===== src/rtl/issue_ex_pipe_stage_pkg.sv =====
// Shared definitions for the issue->EX pipeline stage: per-lane payload field
// offsets, payload width formula and main/skid occupancy state encodings.
package issue_ex_pipe_stage_pkg;

    // Occupancy of the two-entry (main + skid) buffer
    typedef enum logic [1:0] {
        ISSUE_ST_EMPTY = 2'd0,
        ISSUE_ST_FULL  = 2'd1,
        ISSUE_ST_SKID  = 2'd2
    } issue_state_e;

    // Per-lane payload: instr | imm | pc (DATA_W each), rs1 | rs2 | rd (REG_W each), bp (1)
    function automatic int issue_pay_w(input int data_w, input int reg_w);
        return 3 * data_w + 3 * reg_w + 1;
    endfunction

    function automatic int issue_pay_instr(input int data_w, input int reg_w);
        return 0 * data_w + 0 * reg_w;
    endfunction

    function automatic int issue_pay_imm(input int data_w, input int reg_w);
        return data_w + 0 * reg_w;
    endfunction

    function automatic int issue_pay_pc(input int data_w, input int reg_w);
        return 2 * data_w + 0 * reg_w;
    endfunction

    function automatic int issue_pay_rs1(input int data_w, input int reg_w);
        return 3 * data_w + 0 * reg_w;
    endfunction

    function automatic int issue_pay_rs2(input int data_w, input int reg_w);
        return 3 * data_w + reg_w;
    endfunction

    function automatic int issue_pay_rd(input int data_w, input int reg_w);
        return 3 * data_w + 2 * reg_w;
    endfunction

    function automatic int issue_pay_bp(input int data_w, input int reg_w);
        return 3 * data_w + 3 * reg_w;
    endfunction

endpackage


===== src/rtl/issue_pipe_entry.sv =====
// One LANES-wide pipeline entry: per-lane valid bit plus payload. A lane that
// is loaded without its valid bit stores an all-zero payload (instr 0 = bubble).
// clr has priority over load.
module issue_pipe_entry #(
    parameter int LANES = 2,
    parameter int PAY_W = 112
) (
    input  logic                   clk,
    input  logic                   rstn,
    input  logic                   clr,
    input  logic                   load,
    input  logic [LANES-1:0]       in_lane_vld,
    input  logic [LANES*PAY_W-1:0] in_payload,
    output logic [LANES-1:0]       lane_vld,
    output logic [LANES*PAY_W-1:0] payload
);

    logic [LANES-1:0]       lane_vld_d, lane_vld_q;
    logic [LANES*PAY_W-1:0] payload_d,  payload_q;

    // Next-entry selection: clear, load (zeroing killed/absent lanes) or hold
    always_comb begin
        // NOTE: every output of a combinational block gets a default first, so no path can infer a latch.
        lane_vld_d = lane_vld_q;
        payload_d  = payload_q;
        if (clr) begin
            lane_vld_d = '0;
            payload_d  = '0;
        end else if (load) begin
            lane_vld_d = in_lane_vld;
            for (int i = 0; i < LANES; i++) begin
                payload_d[i*PAY_W +: PAY_W] = in_lane_vld[i] ? in_payload[i*PAY_W +: PAY_W] : '0;
            end
        end
    end

    // Entry register
    always_ff @(posedge clk or negedge rstn) begin
        // NOTE: the payload is reset too (not just the valid bits) because a
        // downstream lane must read zero whenever it is not valid, including right after reset.
        if (!rstn) begin
            // NOTE: sequential state is updated with non-blocking assignments only.
            lane_vld_q <= '0;
            payload_q  <= '0;
        end else begin
            lane_vld_q <= lane_vld_d;
            payload_q  <= payload_d;
        end
    end

    assign lane_vld = lane_vld_q;
    assign payload  = payload_q;

endmodule


===== src/rtl/issue_ex_pipe_stage.sv =====
// Issue->EX1 pipeline stage: valid/ready handshake with a main + skid entry,
// per-lane kill and per-lane valid. Groups move atomically.
// Optional feature macro: ISSUE_PERF_CNT_EN adds stall/bubble/kill counters.
module issue_ex_pipe_stage
    import issue_ex_pipe_stage_pkg::*;
#(
    parameter int LANES  = 2,
    parameter int DATA_W = 32,
    parameter int REG_W  = 5
`ifdef ISSUE_PERF_CNT_EN
    ,
    parameter int CNT_W  = 32
`endif
) (
    input  logic                                           clk,
    input  logic                                           rstn,
    input  logic                                           flush,
    input  logic                                           in_valid,
    output logic                                           in_ready,
    input  logic [LANES-1:0]                               in_lane_vld,
    input  logic [LANES-1:0]                               in_nop,
    input  logic [LANES*issue_pay_w(DATA_W, REG_W)-1:0]    in_payload,
    output logic                                           out_valid,
    input  logic                                           out_ready,
    output logic [LANES-1:0]                               out_lane_vld,
    output logic [LANES*issue_pay_w(DATA_W, REG_W)-1:0]    out_payload
`ifdef ISSUE_PERF_CNT_EN
    ,
    output logic [CNT_W-1:0]                               perf_stall_cnt,
    output logic [CNT_W-1:0]                               perf_bubble_cnt,
    output logic [CNT_W-1:0]                               perf_kill_cnt
`endif
);

    localparam int PAY_W = issue_pay_w(DATA_W, REG_W);

    issue_state_e           state_d, state_q;
    logic                   accept, release_grp;
    logic                   main_load, main_from_skid, main_clr;
    logic                   skid_load, skid_clr;
    logic [LANES-1:0]       in_vld_eff, skid_lane_vld, main_in_vld;
    logic [LANES*PAY_W-1:0] skid_payload, main_in_payload;

    assign in_ready    = (state_q != ISSUE_ST_SKID);
    assign out_valid   = (state_q != ISSUE_ST_EMPTY);
    assign accept      = in_valid & in_ready & ~flush;
    assign release_grp = out_valid & out_ready;
    assign in_vld_eff  = in_lane_vld & ~in_nop;

    // Occupancy FSM next state and entry load/clear controls; flush dominates
    always_comb begin
        state_d        = state_q;
        main_load      = 1'b0;
        main_from_skid = 1'b0;
        main_clr       = 1'b0;
        skid_load      = 1'b0;
        skid_clr       = 1'b0;
        if (flush) begin
            state_d  = ISSUE_ST_EMPTY;
            main_clr = 1'b1;
            skid_clr = 1'b1;
        end else begin
            case (state_q)
                ISSUE_ST_EMPTY: begin
                    if (accept) begin
                        state_d   = ISSUE_ST_FULL;
                        main_load = 1'b1;
                    end
                end
                ISSUE_ST_FULL: begin
                    if (accept && release_grp) begin
                        main_load = 1'b1;
                    end else if (accept) begin
                        state_d   = ISSUE_ST_SKID;
                        skid_load = 1'b1;
                    end else if (release_grp) begin
                        state_d  = ISSUE_ST_EMPTY;
                        main_clr = 1'b1;
                    end
                end
                ISSUE_ST_SKID: begin
                    if (release_grp) begin
                        state_d        = ISSUE_ST_FULL;
                        main_load      = 1'b1;
                        main_from_skid = 1'b1;
                        skid_clr       = 1'b1;
                    end
                end
                default: state_d = ISSUE_ST_EMPTY;
            endcase
        end
    end

    // Occupancy state register
    always_ff @(posedge clk or negedge rstn) begin
        if (!rstn) state_q <= ISSUE_ST_EMPTY;
        else       state_q <= state_d;
    end

    // Main entry refills from the skid entry when one is waiting, else from upstream
    assign main_in_vld     = main_from_skid ? skid_lane_vld : in_vld_eff;
    assign main_in_payload = main_from_skid ? skid_payload  : in_payload;

    issue_pipe_entry #(.LANES(LANES), .PAY_W(PAY_W)) u_main (
        .clk         (clk),
        .rstn        (rstn),
        .clr         (main_clr),
        .load        (main_load),
        .in_lane_vld (main_in_vld),
        .in_payload  (main_in_payload),
        .lane_vld    (out_lane_vld),
        .payload     (out_payload)
    );

    issue_pipe_entry #(.LANES(LANES), .PAY_W(PAY_W)) u_skid (
        .clk         (clk),
        .rstn        (rstn),
        .clr         (skid_clr),
        .load        (skid_load),
        .in_lane_vld (in_vld_eff),
        .in_payload  (in_payload),
        .lane_vld    (skid_lane_vld),
        .payload     (skid_payload)
    );

`ifdef ISSUE_PERF_CNT_EN
    logic [CNT_W-1:0] stall_cnt_d, stall_cnt_q;
    logic [CNT_W-1:0] bubble_cnt_d, bubble_cnt_q;
    logic [CNT_W-1:0] kill_cnt_d, kill_cnt_q;
    logic [CNT_W-1:0] kill_pop;

    // Counter increments; kills count only for groups actually accepted
    always_comb begin
        kill_pop = '0;
        for (int i = 0; i < LANES; i++) begin
            kill_pop = kill_pop + CNT_W'(in_lane_vld[i] & in_nop[i]);
        end
        stall_cnt_d  = stall_cnt_q  + CNT_W'(out_valid & ~out_ready);
        bubble_cnt_d = bubble_cnt_q + CNT_W'(~out_valid);
        kill_cnt_d   = accept ? kill_cnt_q + kill_pop : kill_cnt_q;
    end

    // Wrap-around counters, cleared only by reset (flush does not touch them)
    always_ff @(posedge clk or negedge rstn) begin
        if (!rstn) begin
            stall_cnt_q  <= '0;
            bubble_cnt_q <= '0;
            kill_cnt_q   <= '0;
        end else begin
            stall_cnt_q  <= stall_cnt_d;
            bubble_cnt_q <= bubble_cnt_d;
            kill_cnt_q   <= kill_cnt_d;
        end
    end

    assign perf_stall_cnt  = stall_cnt_q;
    assign perf_bubble_cnt = bubble_cnt_q;
    assign perf_kill_cnt   = kill_cnt_q;
`endif

endmodule


===== config.mk =====
export PLATFORM = asap7
export DESIGN_NAME = issue_ex_pipe_stage
export DESIGN_NICKNAME = d
export VERILOG_FILES = /design/src/rtl/issue_ex_pipe_stage_pkg.sv /design/src/rtl/issue_pipe_entry.sv /design/src/rtl/issue_ex_pipe_stage.sv
export SDC_FILE = /design/constraint.sdc
export NUM_CORES = 1
export LEC_CHECK = 0
export BUFFER_PORTS_ARGS = -buffer_cell BUFx4_ASAP7_75t_R
export CAP_MARGIN = 30
export CORE_MARGIN = 1.5
export CORE_UTILIZATION = 45
export CORNER = TC
export CTS_BUF_LIST = BUFx4_ASAP7_75t_R BUFx8_ASAP7_75t_R BUFx16f_ASAP7_75t_R
export DETAILED_ROUTE_END_ITERATION = 10
export MAX_ROUTING_LAYER = M5
export PLACE_DENSITY = 0.67
export SYNTH_ARGS = -nofsm -noshare
export SYNTH_HDL_FRONTEND = slang
export SYNTH_SLANG_ARGS = --single-unit

===== constraint.sdc =====
# times in ps, capacitances in fF
create_clock -name clk -period 345 [get_ports clk]
set_input_delay 34.5 -clock clk [delete_from_list [all_inputs] [get_ports clk]]
set_output_delay 34.5 -clock clk [all_outputs]
set_load 2 [all_outputs]

# Yosys cells after proc, flatten, opt, wreduce, memory -nomap -nowiden
# Index checks and enable logic that the tools add are counted.
# Widths: inputs -> output; s select.
# totals
out_inout_bits	228
inputBits	233
elab_cells	60
register_bits	454
# op_classes
eq_ne	7
n_bitwise	6
n_reduce_logical	6
mux	36
# op_table
op	count
$mux 224	5
$mux 112	4
$mux 2	11
$mux 1	14
$ne 3x3->1 const B	3
$pmux 2 s3	1
$reduce_bool 2->1	3
$ne 4x4->1 const B	1
$reduce_and 4->1	1
$and 1x1->1	3
$pmux 1 s3	1
$and 2x2->2	1
$eq 2x1->1 const B	1
$eq 2x2->1 const B	1
$logic_not 2->1	1
$ne 2x2->1 const B	1
$not 2->2	1
$logic_and 1x1->1	1
$not 1->1	1

# Longest topological paths before layout
# Gate-level depths: netlist of the first run.
# logic_depth
depth_word	9
ltp_mapped	8
mapped_depth_nobuf	4

# By module
# A second synthesis of the first run with hierarchy kept.
# unflattened
cells_unflattened	3066
area_unflattened_um2	396.139
# by_module_without_submodules
module	seq_area_each_um2	area_each_um2	n_inst	cells_each
issue_pipe_entry	85.672	168.195	2	1230
issue_ex_pipe_stage	0.758	59.749	1	606

# Least setup slack after synthesis of the first run
# Ideal clock, no wire load.
# synth_path
path_type	register -> register
startpoint	register state_q[1]
endpoint	register u_main.payload_q[163] (netlist: u_main.payload[163])
setup_slack_ps	74.6
setup_time_ps	18.9
n_path_buf	4
arrival_ps	251.5
stages_incl_launch_ff	9
synth_period_minus_slack_ps	270.4
cell_sequence	DFFASRHQNx1 > BUFx6f > NAND2x2 > OA21x2 > OA21x2 > BUFx6f > BUFx4f > BUFx2 > AO22x2
# synth_between
elab_chain_cells	9
# synth_lines
item	line	source
start: declaration	issue_ex_pipe_stage.sv:37	issue_state_e state_d, state_q;
start signal: assignment	issue_ex_pipe_stage.sv:97	else state_q <= state_d;
$reduce_bool 2->1	issue_ex_pipe_stage.sv:45	assign out_valid = (state_q != ISSUE_ST_EMPTY);
$and 1x1->1	issue_ex_pipe_stage.sv:47	assign release_grp = out_valid & out_ready;
$mux 1	issue_ex_pipe_stage.sv:76, issue_ex_pipe_stage.sv:82	
$mux 1	issue_ex_pipe_stage.sv:63	case (state_q)
$mux 1	issue_ex_pipe_stage.sv:58	if (flush) begin
$mux 224 or $mux 2 (tied branches)	issue_ex_pipe_stage.sv:102, issue_ex_pipe_stage.sv:101	
$mux 112	issue_pipe_entry.sv:32	payload_d[i*PAY_W +: PAY_W] = in_lane_vld[i] ? in_payload[i*PAY_W +: PAY_W] : '0;
$mux 224	issue_pipe_entry.sv:29	end else if (load) begin
$mux 224	issue_pipe_entry.sv:26	if (clr) begin
end signal: assignment	issue_pipe_entry.sv:47	payload_q <= payload_d;
end: declaration	issue_pipe_entry.sv:19	logic [LANES*PAY_W-1:0] payload_d, payload_q;
# Parallel ways exist; a longest one is shown, timed or not. The select of a mux whose other input is x is not followed.
# A chain may end at the register's enable or synchronous reset.

# Final worst setup path of the first run
# layout_path
startpoint	register u_skid.lane_vld_q[0] (netlist: u_skid.lane_vld[0])
endpoint	register u_main.payload_q[1] (netlist: u_main.payload[1])
# layout_between
elab_chain_cells	4
# layout_lines
item	line	source
start: declaration	issue_pipe_entry.sv:18	logic [LANES-1:0] lane_vld_d, lane_vld_q;
start signal: assignment	issue_pipe_entry.sv:46	lane_vld_q <= lane_vld_d;
$mux 2	issue_ex_pipe_stage.sv:101	assign main_in_vld = main_from_skid ? skid_lane_vld : in_vld_eff;
$mux 112	issue_pipe_entry.sv:32	
$mux 224	issue_pipe_entry.sv:29	
$mux 224	issue_pipe_entry.sv:26	
# No other way between the ends. The select of a mux whose other input is x is not followed.

==> impl_metrics.toml, run 1 <==
[status]
status = "finished, violations left"
violations = "max-slew violations, negative setup slack"

[run]
drv_cap = 0

[clocking]
tritoncts_num_sinks = 454
cts_tree = "built"
htree_num_levels = 1
cts-buffers-inserted = 27
buffers_from_clock_root_to_sink_at_most = 3
clk_latency_ps = 99
clock_slew_at_reported_path_ffs_ps = 18
clockRootBuffer = "BUFx8"

[logic_synthesis]
portion_of_the_post_synthesis_area_used_by_sequential_elements = 0.466
yosys_warnings = 1
synth.lib_cells_used.distinct = 26
netlist_instances = 2592
postSynth.topFlopCell = "DFFASRHQNx1"
async_reset_ff_frac = 1.00
mappedNetlistArea_um2 = 369
ys_seq_elements = 454
syn-mean-instance-area_um2 = 0.142

[routing]
drt-total-wl_um = 11800
antenna_left = 0
vias = 33522
vias_per_cell = 7.81
drt_drc_violations_left = 0
wl_per_cell_um = 2.74
detailedRoute.firstIterationViolations = 900
drt_first_pass_iters = 5

[final_layout]
fin_nets = 4244
layout-drive-gt1-share = 0.398
final_cell_area_um2 = 492
antenna-diode-count = 0
commonest_cells_after_routing_fill_and_taps_aside = "BUFx2 (679), BUFx4 (463), DFFASRHQNx1 (454), TIEHIx1 (454), INVx1 (452)"
area_growth_syn_to_layout_pct = 33.4
fin_util = 0.607
layout.cells.most_common = "BUFx2"

[floorplanning]
core-area_um2 = 811
chipWidth_um = 31.6
dieArea_um2 = 1000
fp-row-count = 105
floorplan.die.height_um = 31.6
start_util = 0.455
ios = 461

[power]
cellInternalPower_mw = 1.80
p_seq_frac = 0.339
p_per_area_nw_per_um2 = 5610
combPwrFrac = 0.236
p_leak_nw = 398
peakVddDrop_uv = 4430
sw_frac = 0.348
share_clk_of_total_power = 0.424
power_switching_mw = 0.961

[placement]
detailed_place_hpwl_um = 6920
place_ws_ps = 20.0
last_weighted_congestion_value_of_the_routability_driven_placer = 0.631
numPortBuffers = 460
placed_cell_area_um2 = 430

[global_routing]
total_grt_usage = 0.176
grt_start_max_net_pins = 115
grt_pass1_vias = 30201
grt_pass1_wl_um = 17500
grt_overflow_total = 0

[critical_path]
delay_of_the_slowest_cell_on_the_worst_path_ps = 72
worst_ep_required_ps = 420
worst_path_most_repeated_cell = "BUFx24"
cp_data_arrival_time_ps = 458
rr_startpoint = "u_skid.lane_vld[0]$_DFFE_PN0P_"
endpoint_kind = "flip-flop"
r2r.worst_path.cells = 6
startpoint = "u_skid.lane_vld[0]$_DFFE_PN0P_"
worstPathMaxFanout = 79
register_to_register_setup_slack_ps = -38
worstSetupPathType = "reg -> reg"
timing.rr.end = "u_main.payload[1]$_DFFE_PN0P_"
slowest_cell_on_the_critical_path = "DFFASRHQNx1"
worstPathCellList = "BUFx24, BUFx24, NOR2x1, AND5x1, AO21x1, AO22x1"
critical_path.startpoint_type = "flip-flop"

[min_path]
hold_path.class = "in -> reg"
hold_path_end = "u_main.lane_vld[1]$_DFFE_PN0P_"
hold_path.startpoint = "in_nop[1]"
depth_of_the_worst_hold_timing_path = 5

[sta]
slew_viol_final = 63
finalSetupTns_ps = -1264
layout_min_cycle_time_ps = 383
hold_slack_ps = 4.29
timing.final.hold_violations = 0
timing_worst_slew_pin_value_ps = 406
timing.final.setup_violations = 50
clock.fmax_mhz = 2610
final.setup.worst_slack_ps = -37.7
max-slew-margin-rel = -0.270
timing.clock.skew_ps = 11.0
period_share = 1.11
-- critical path: cells and delay by family (launching register included) --
kind | cells | cell delay, ps
and+or+nand+nor | 2 | 73
DFF | 1 | 72
buffers and inverters | 2 | 68
AOI/OAI and AO/OA | 2 | 40
-- metal layers --
metal / wire length (um) / GRT usage / vias to the layer above
M1: - / - / 11470
M2: 3800 / 0.318 / 18064
M3: 5530 / 0.266 / 3561
M4: 1940 / 0.0487 / 427
M5: 480 / 0.0301 / 0
M6: 0 / - / 0
M7: 0 / - / -
-- cells in the mapped netlist (7+ instances only) --
cell type | n | area share
BUFx4f | 8 | 0.0025
AND5x1 | 224 | 0.071
BUFx6f | 31 | 0.012
NOR2x1 | 227 | 0.054
AO21x1 | 227 | 0.054
AO22x1 | 148 | 0.053
BUFx2 | 225 | 0.044
DFFASRHQNx1 | 454 | 0.47
OA21x2 | 7 | 0.0019
AND3x1 | 225 | 0.053
AO22x2 | 300 | 0.12
BUFx3 | 34 | 0.0081
INVx1 | 454 | 0.054
-- metrics by stage --
| stage | power (mW) | instances |
|---|---|---|
| 3_3_place_gp | 1.50 | 3551 |
| 4_1_cts | 2.75 | 4271 |
| 3_5_place_dp | 1.50 | 3551 |
| 6_report | 2.76 | 4293 |
| 5_1_grt | 2.83 | 4293 |
| 2_1_floorplan | 1.29 | 3045 |
-- sequential cells by signal, indices dropped and copies added (netlist names) --
name / count
state_q: 2
u_skid.payload: 224
u_main.payload: 224
u_main.lane_vld: 2
u_skid.lane_vld: 2
-- power by group through the flow --
stage	clock network (mW)	logic [mW]	registers [mW]
after floorplan	0	0.328	0.959
after global placement	0	0.536	0.961
after detailed placement	0	0.537	0.962
after CTS	1.17	0.638	0.938
after global routing	1.22	0.676	0.937
final	1.17	0.652	0.937
-- timing repair --
action                                  in CTS  in global routing
setup buffers                                1                 13
resized for setup                            0                  8
hold endpoints to repair                   627                  8
pin swaps                                    0                  7
hold buffers                               671                  8
endpoints found under the setup margin       1                247
-- worst max path at each step --
stage | to | slack (ps) | depth (start not counted)
after floorplan | u_main.payload[163]$_DFFE_PN0P_ | 75 | 8
after global placement | u_main.payload[175]$_DFFE_PN0P_ | 26 | 6
after detailed placement | u_skid.payload[179]$_DFFE_PN0P_ | 20 | 6
after CTS | u_skid.payload[107]$_DFFE_PN0P_ | 11 | 7
after global routing | u_main.payload[1]$_DFFE_PN0P_ | -21 | 6
final | u_main.payload[1]$_DFFE_PN0P_ | -38 | 6
-- cell families (layout without fill, tap and decap cells) --
kind of cell    Yosys count  after routing  synth area share
flops                   454            454             0.466
simple gates            692            692             0.182
other cells               1            454          0.000118
buf+inv                 757           1742             0.122
compound gates          688            688             0.229
-- final cells by class --
class	count	area [um^2]
Sequential cell	454	172
Tie cell	454	19.9
Inverter	458	20.3
Fill cell	4079	319
Clock buffer	36	9.51
Timing Repair Buffer	1236	110
Multi-Input combinational cell	1380	152
Tap cell	263	7.67
Clock inverter	12	1.04
(Power assumes the default switching activity.)
==> inputs of run 2 (changes only) <==
Settings changed: CORE_UTILIZATION 45 to 48, PLACE_DENSITY 0.67 to 0.71, SKIP_LAST_GASP set to 1.
==> run 2 against run 1 <==
Compared with the run above:
- the run still ends with max-slew violations, negative setup slack unresolved
- sequential power barely moved
- clock skew rose by 0.88 ps
- power fell by 0.63%
- cell count fell by 0.77%
- critical path type unchanged
- largest cell class unchanged
==> impl_metrics.toml, run 2 (synthesis results as in run 1) <==
[status]
status = "finished, violations left"
violations = "max-slew violations, negative setup slack"

[sta]
slew_viol_final = 79
final.setup.worst_slack_ps = -52.6
setup_repair_after_global_routing_missed_its_margin = "yes"
timing.final.setup_violations = 148
clock.fmax_mhz = 2520
layout_min_cycle_time_ps = 398
max-slew-margin-rel = -0.262
hold_slack_ps = 7.76
period_share = 1.15
timing.final.hold_violations = 0
timing_worst_slew_pin_value_ps = 404
timing.clock.skew_ps = 11.9

[clocking]
cts-buffers-inserted = 27
buffers_from_clock_root_to_sink_at_most = 3
cts_tree = "built"
clock_slew_at_reported_path_ffs_ps = 17
tritoncts_num_sinks = 454
htree_num_levels = 1
clk_latency_ps = 105
clockRootBuffer = "BUFx8"

[final_layout]
antenna-diode-count = 0
n_fill_cell = 3648
area_growth_syn_to_layout_pct = 32.7
commonest_cells_after_routing_fill_and_taps_aside = "BUFx2 (686), BUFx4 (460), DFFASRHQNx1 (454), TIEHIx1 (454), INVx1 (452)"
fin_nets = 4219
layout.cells.most_common = "BUFx2"
area.sequential_um2 = 172
fin_util = 0.642
layout-drive-gt1-share = 0.394
area_taken_by_multi_input_logic_gates_um2 = 152

[routing]
drt-m2-wl_um = 3650
vias_per_cell = 7.85
detailedRoute.firstIterationViolations = 885
antenna_left = 0
drt_first_pass_iters = 7
vias = 33451
drt_drc_violations_left = 0
dr_wl_m3_um = 5550
drt-total-wl_um = 11500
m4WireLength_um = 1860
wl_per_cell_um = 2.71

[run]
drv_cap = 0

[global_routing]
total_grt_usage = 0.185
grt_overflow_total = 0
grt_pass1_wl_um = 17300
grt_pass1_vias = 30727
grt_start_max_net_pins = 144

[power]
p_leak_nw = 392
peakVddDrop_uv = 4420
p_per_area_nw_per_um2 = 5600

[critical_path]
critical_path.startpoint_type = "flip-flop"
cp_data_arrival_time_ps = 488
endpoint_kind = "flip-flop"
worst_ep_required_ps = 435
worstSetupPathType = "reg -> reg"
worstPathMaxFanout = 107

[floorplanning]
ios = 461
floorplan.die.height_um = 30.7
chipWidth_um = 30.7
dieArea_um2 = 944
start_util = 0.484
core-area_um2 = 763
fp-row-count = 102

[placement]
detailed_place_hpwl_um = 6630
numPortBuffers = 460
last_weighted_congestion_value_of_the_routability_driven_placer = 0.627

[min_path]
hold_path.class = "in -> reg"
[run 2: power by group]
part | leakage [nW] | switching, mW | total [mW] | internal, mW
registers | 64.6 | 0.0143 | 0.937 | 0.923
clock network | 15.8 | 0.586 | 1.17 | 0.580
logic | 312 | 0.363 | 0.639 | 0.276
[run 2: layout make-up]
class	instances	area share
tie	454	0.0405
timing repair buffer	1211	0.219
clock inverter	14	0.00295
inverter	458	0.0413
clock buffer	33	0.0188
sequential	454	0.351
tap	256	0.0152
multi-input combinational	1380	0.310
[run 2: critical path, cell delays in order, from the launching register on]
cell         delay (ps)
DFFASRHQNx1          81
INVx3                21
OR4x1                56
BUFx24               40
AO21x1               62
AO22x2               28
[run 2: path summary, 6_finish.rpt]
path | startpoint | to | slack (ps) | cells after the start
min in group asynchronous | rstn | u_main.payload[97]$_DFFE_PN0P_ | 10 | 5
worst min register to register | u_main.lane_vld[0]$_DFFE_PN0P_ | u_main.lane_vld[0]$_DFFE_PN0P_ | 57 | 1
max in group asynchronous | rstn | u_main.payload[48]$_DFFE_PN0P_ | 244 | 5
worst max-delay path | state_q[0]$_DFFE_PN0P_ | u_main.payload[160]$_DFFE_PN0P_ | -53 | 5
worst min-delay path | in_payload[192] | u_main.payload[192]$_DFFE_PN0P_ | 8 | 5
worst max register to register | state_q[0]$_DFFE_PN0P_ | u_main.payload[160]$_DFFE_PN0P_ | -53 | 5
[run 2: what timing repair did]
| item | in CTS | in global routing |
|---|---|---|
| hold endpoints to repair | 551 | 4 |
| hold buffers | 683 | 4 |
| setup buffers | 0 | 6 |
| endpoints found under the setup margin | 0 | 251 |
[run 2: metrics by stage]
stage               instance area [um^2]  total power, mW  worst slack (ps)  TNS [ps]  instances
floorplan                            389             1.29              74.6         0       3045
global placement                     428             1.48              21.2         0       3519
global route                         490             2.81             -16.7      -679       4260
CTS                                  488             2.73              12.0         0       4249
detailed placement                   428             1.49              32.6         0       3519
finish                               490             2.74             -52.6     -5217       4260
[run 2: routing by layer]
metal / part of all wire / track usage / up-vias
M1: - / - / 11419
M2: 0.32 / 0.332 / 18029
M3: 0.48 / 0.287 / 3586
M4: 0.16 / 0.0419 / 417
M5: 0.041 / 0.0326 / 0
M6: 0 / - / 0
M7: 0 / - / -
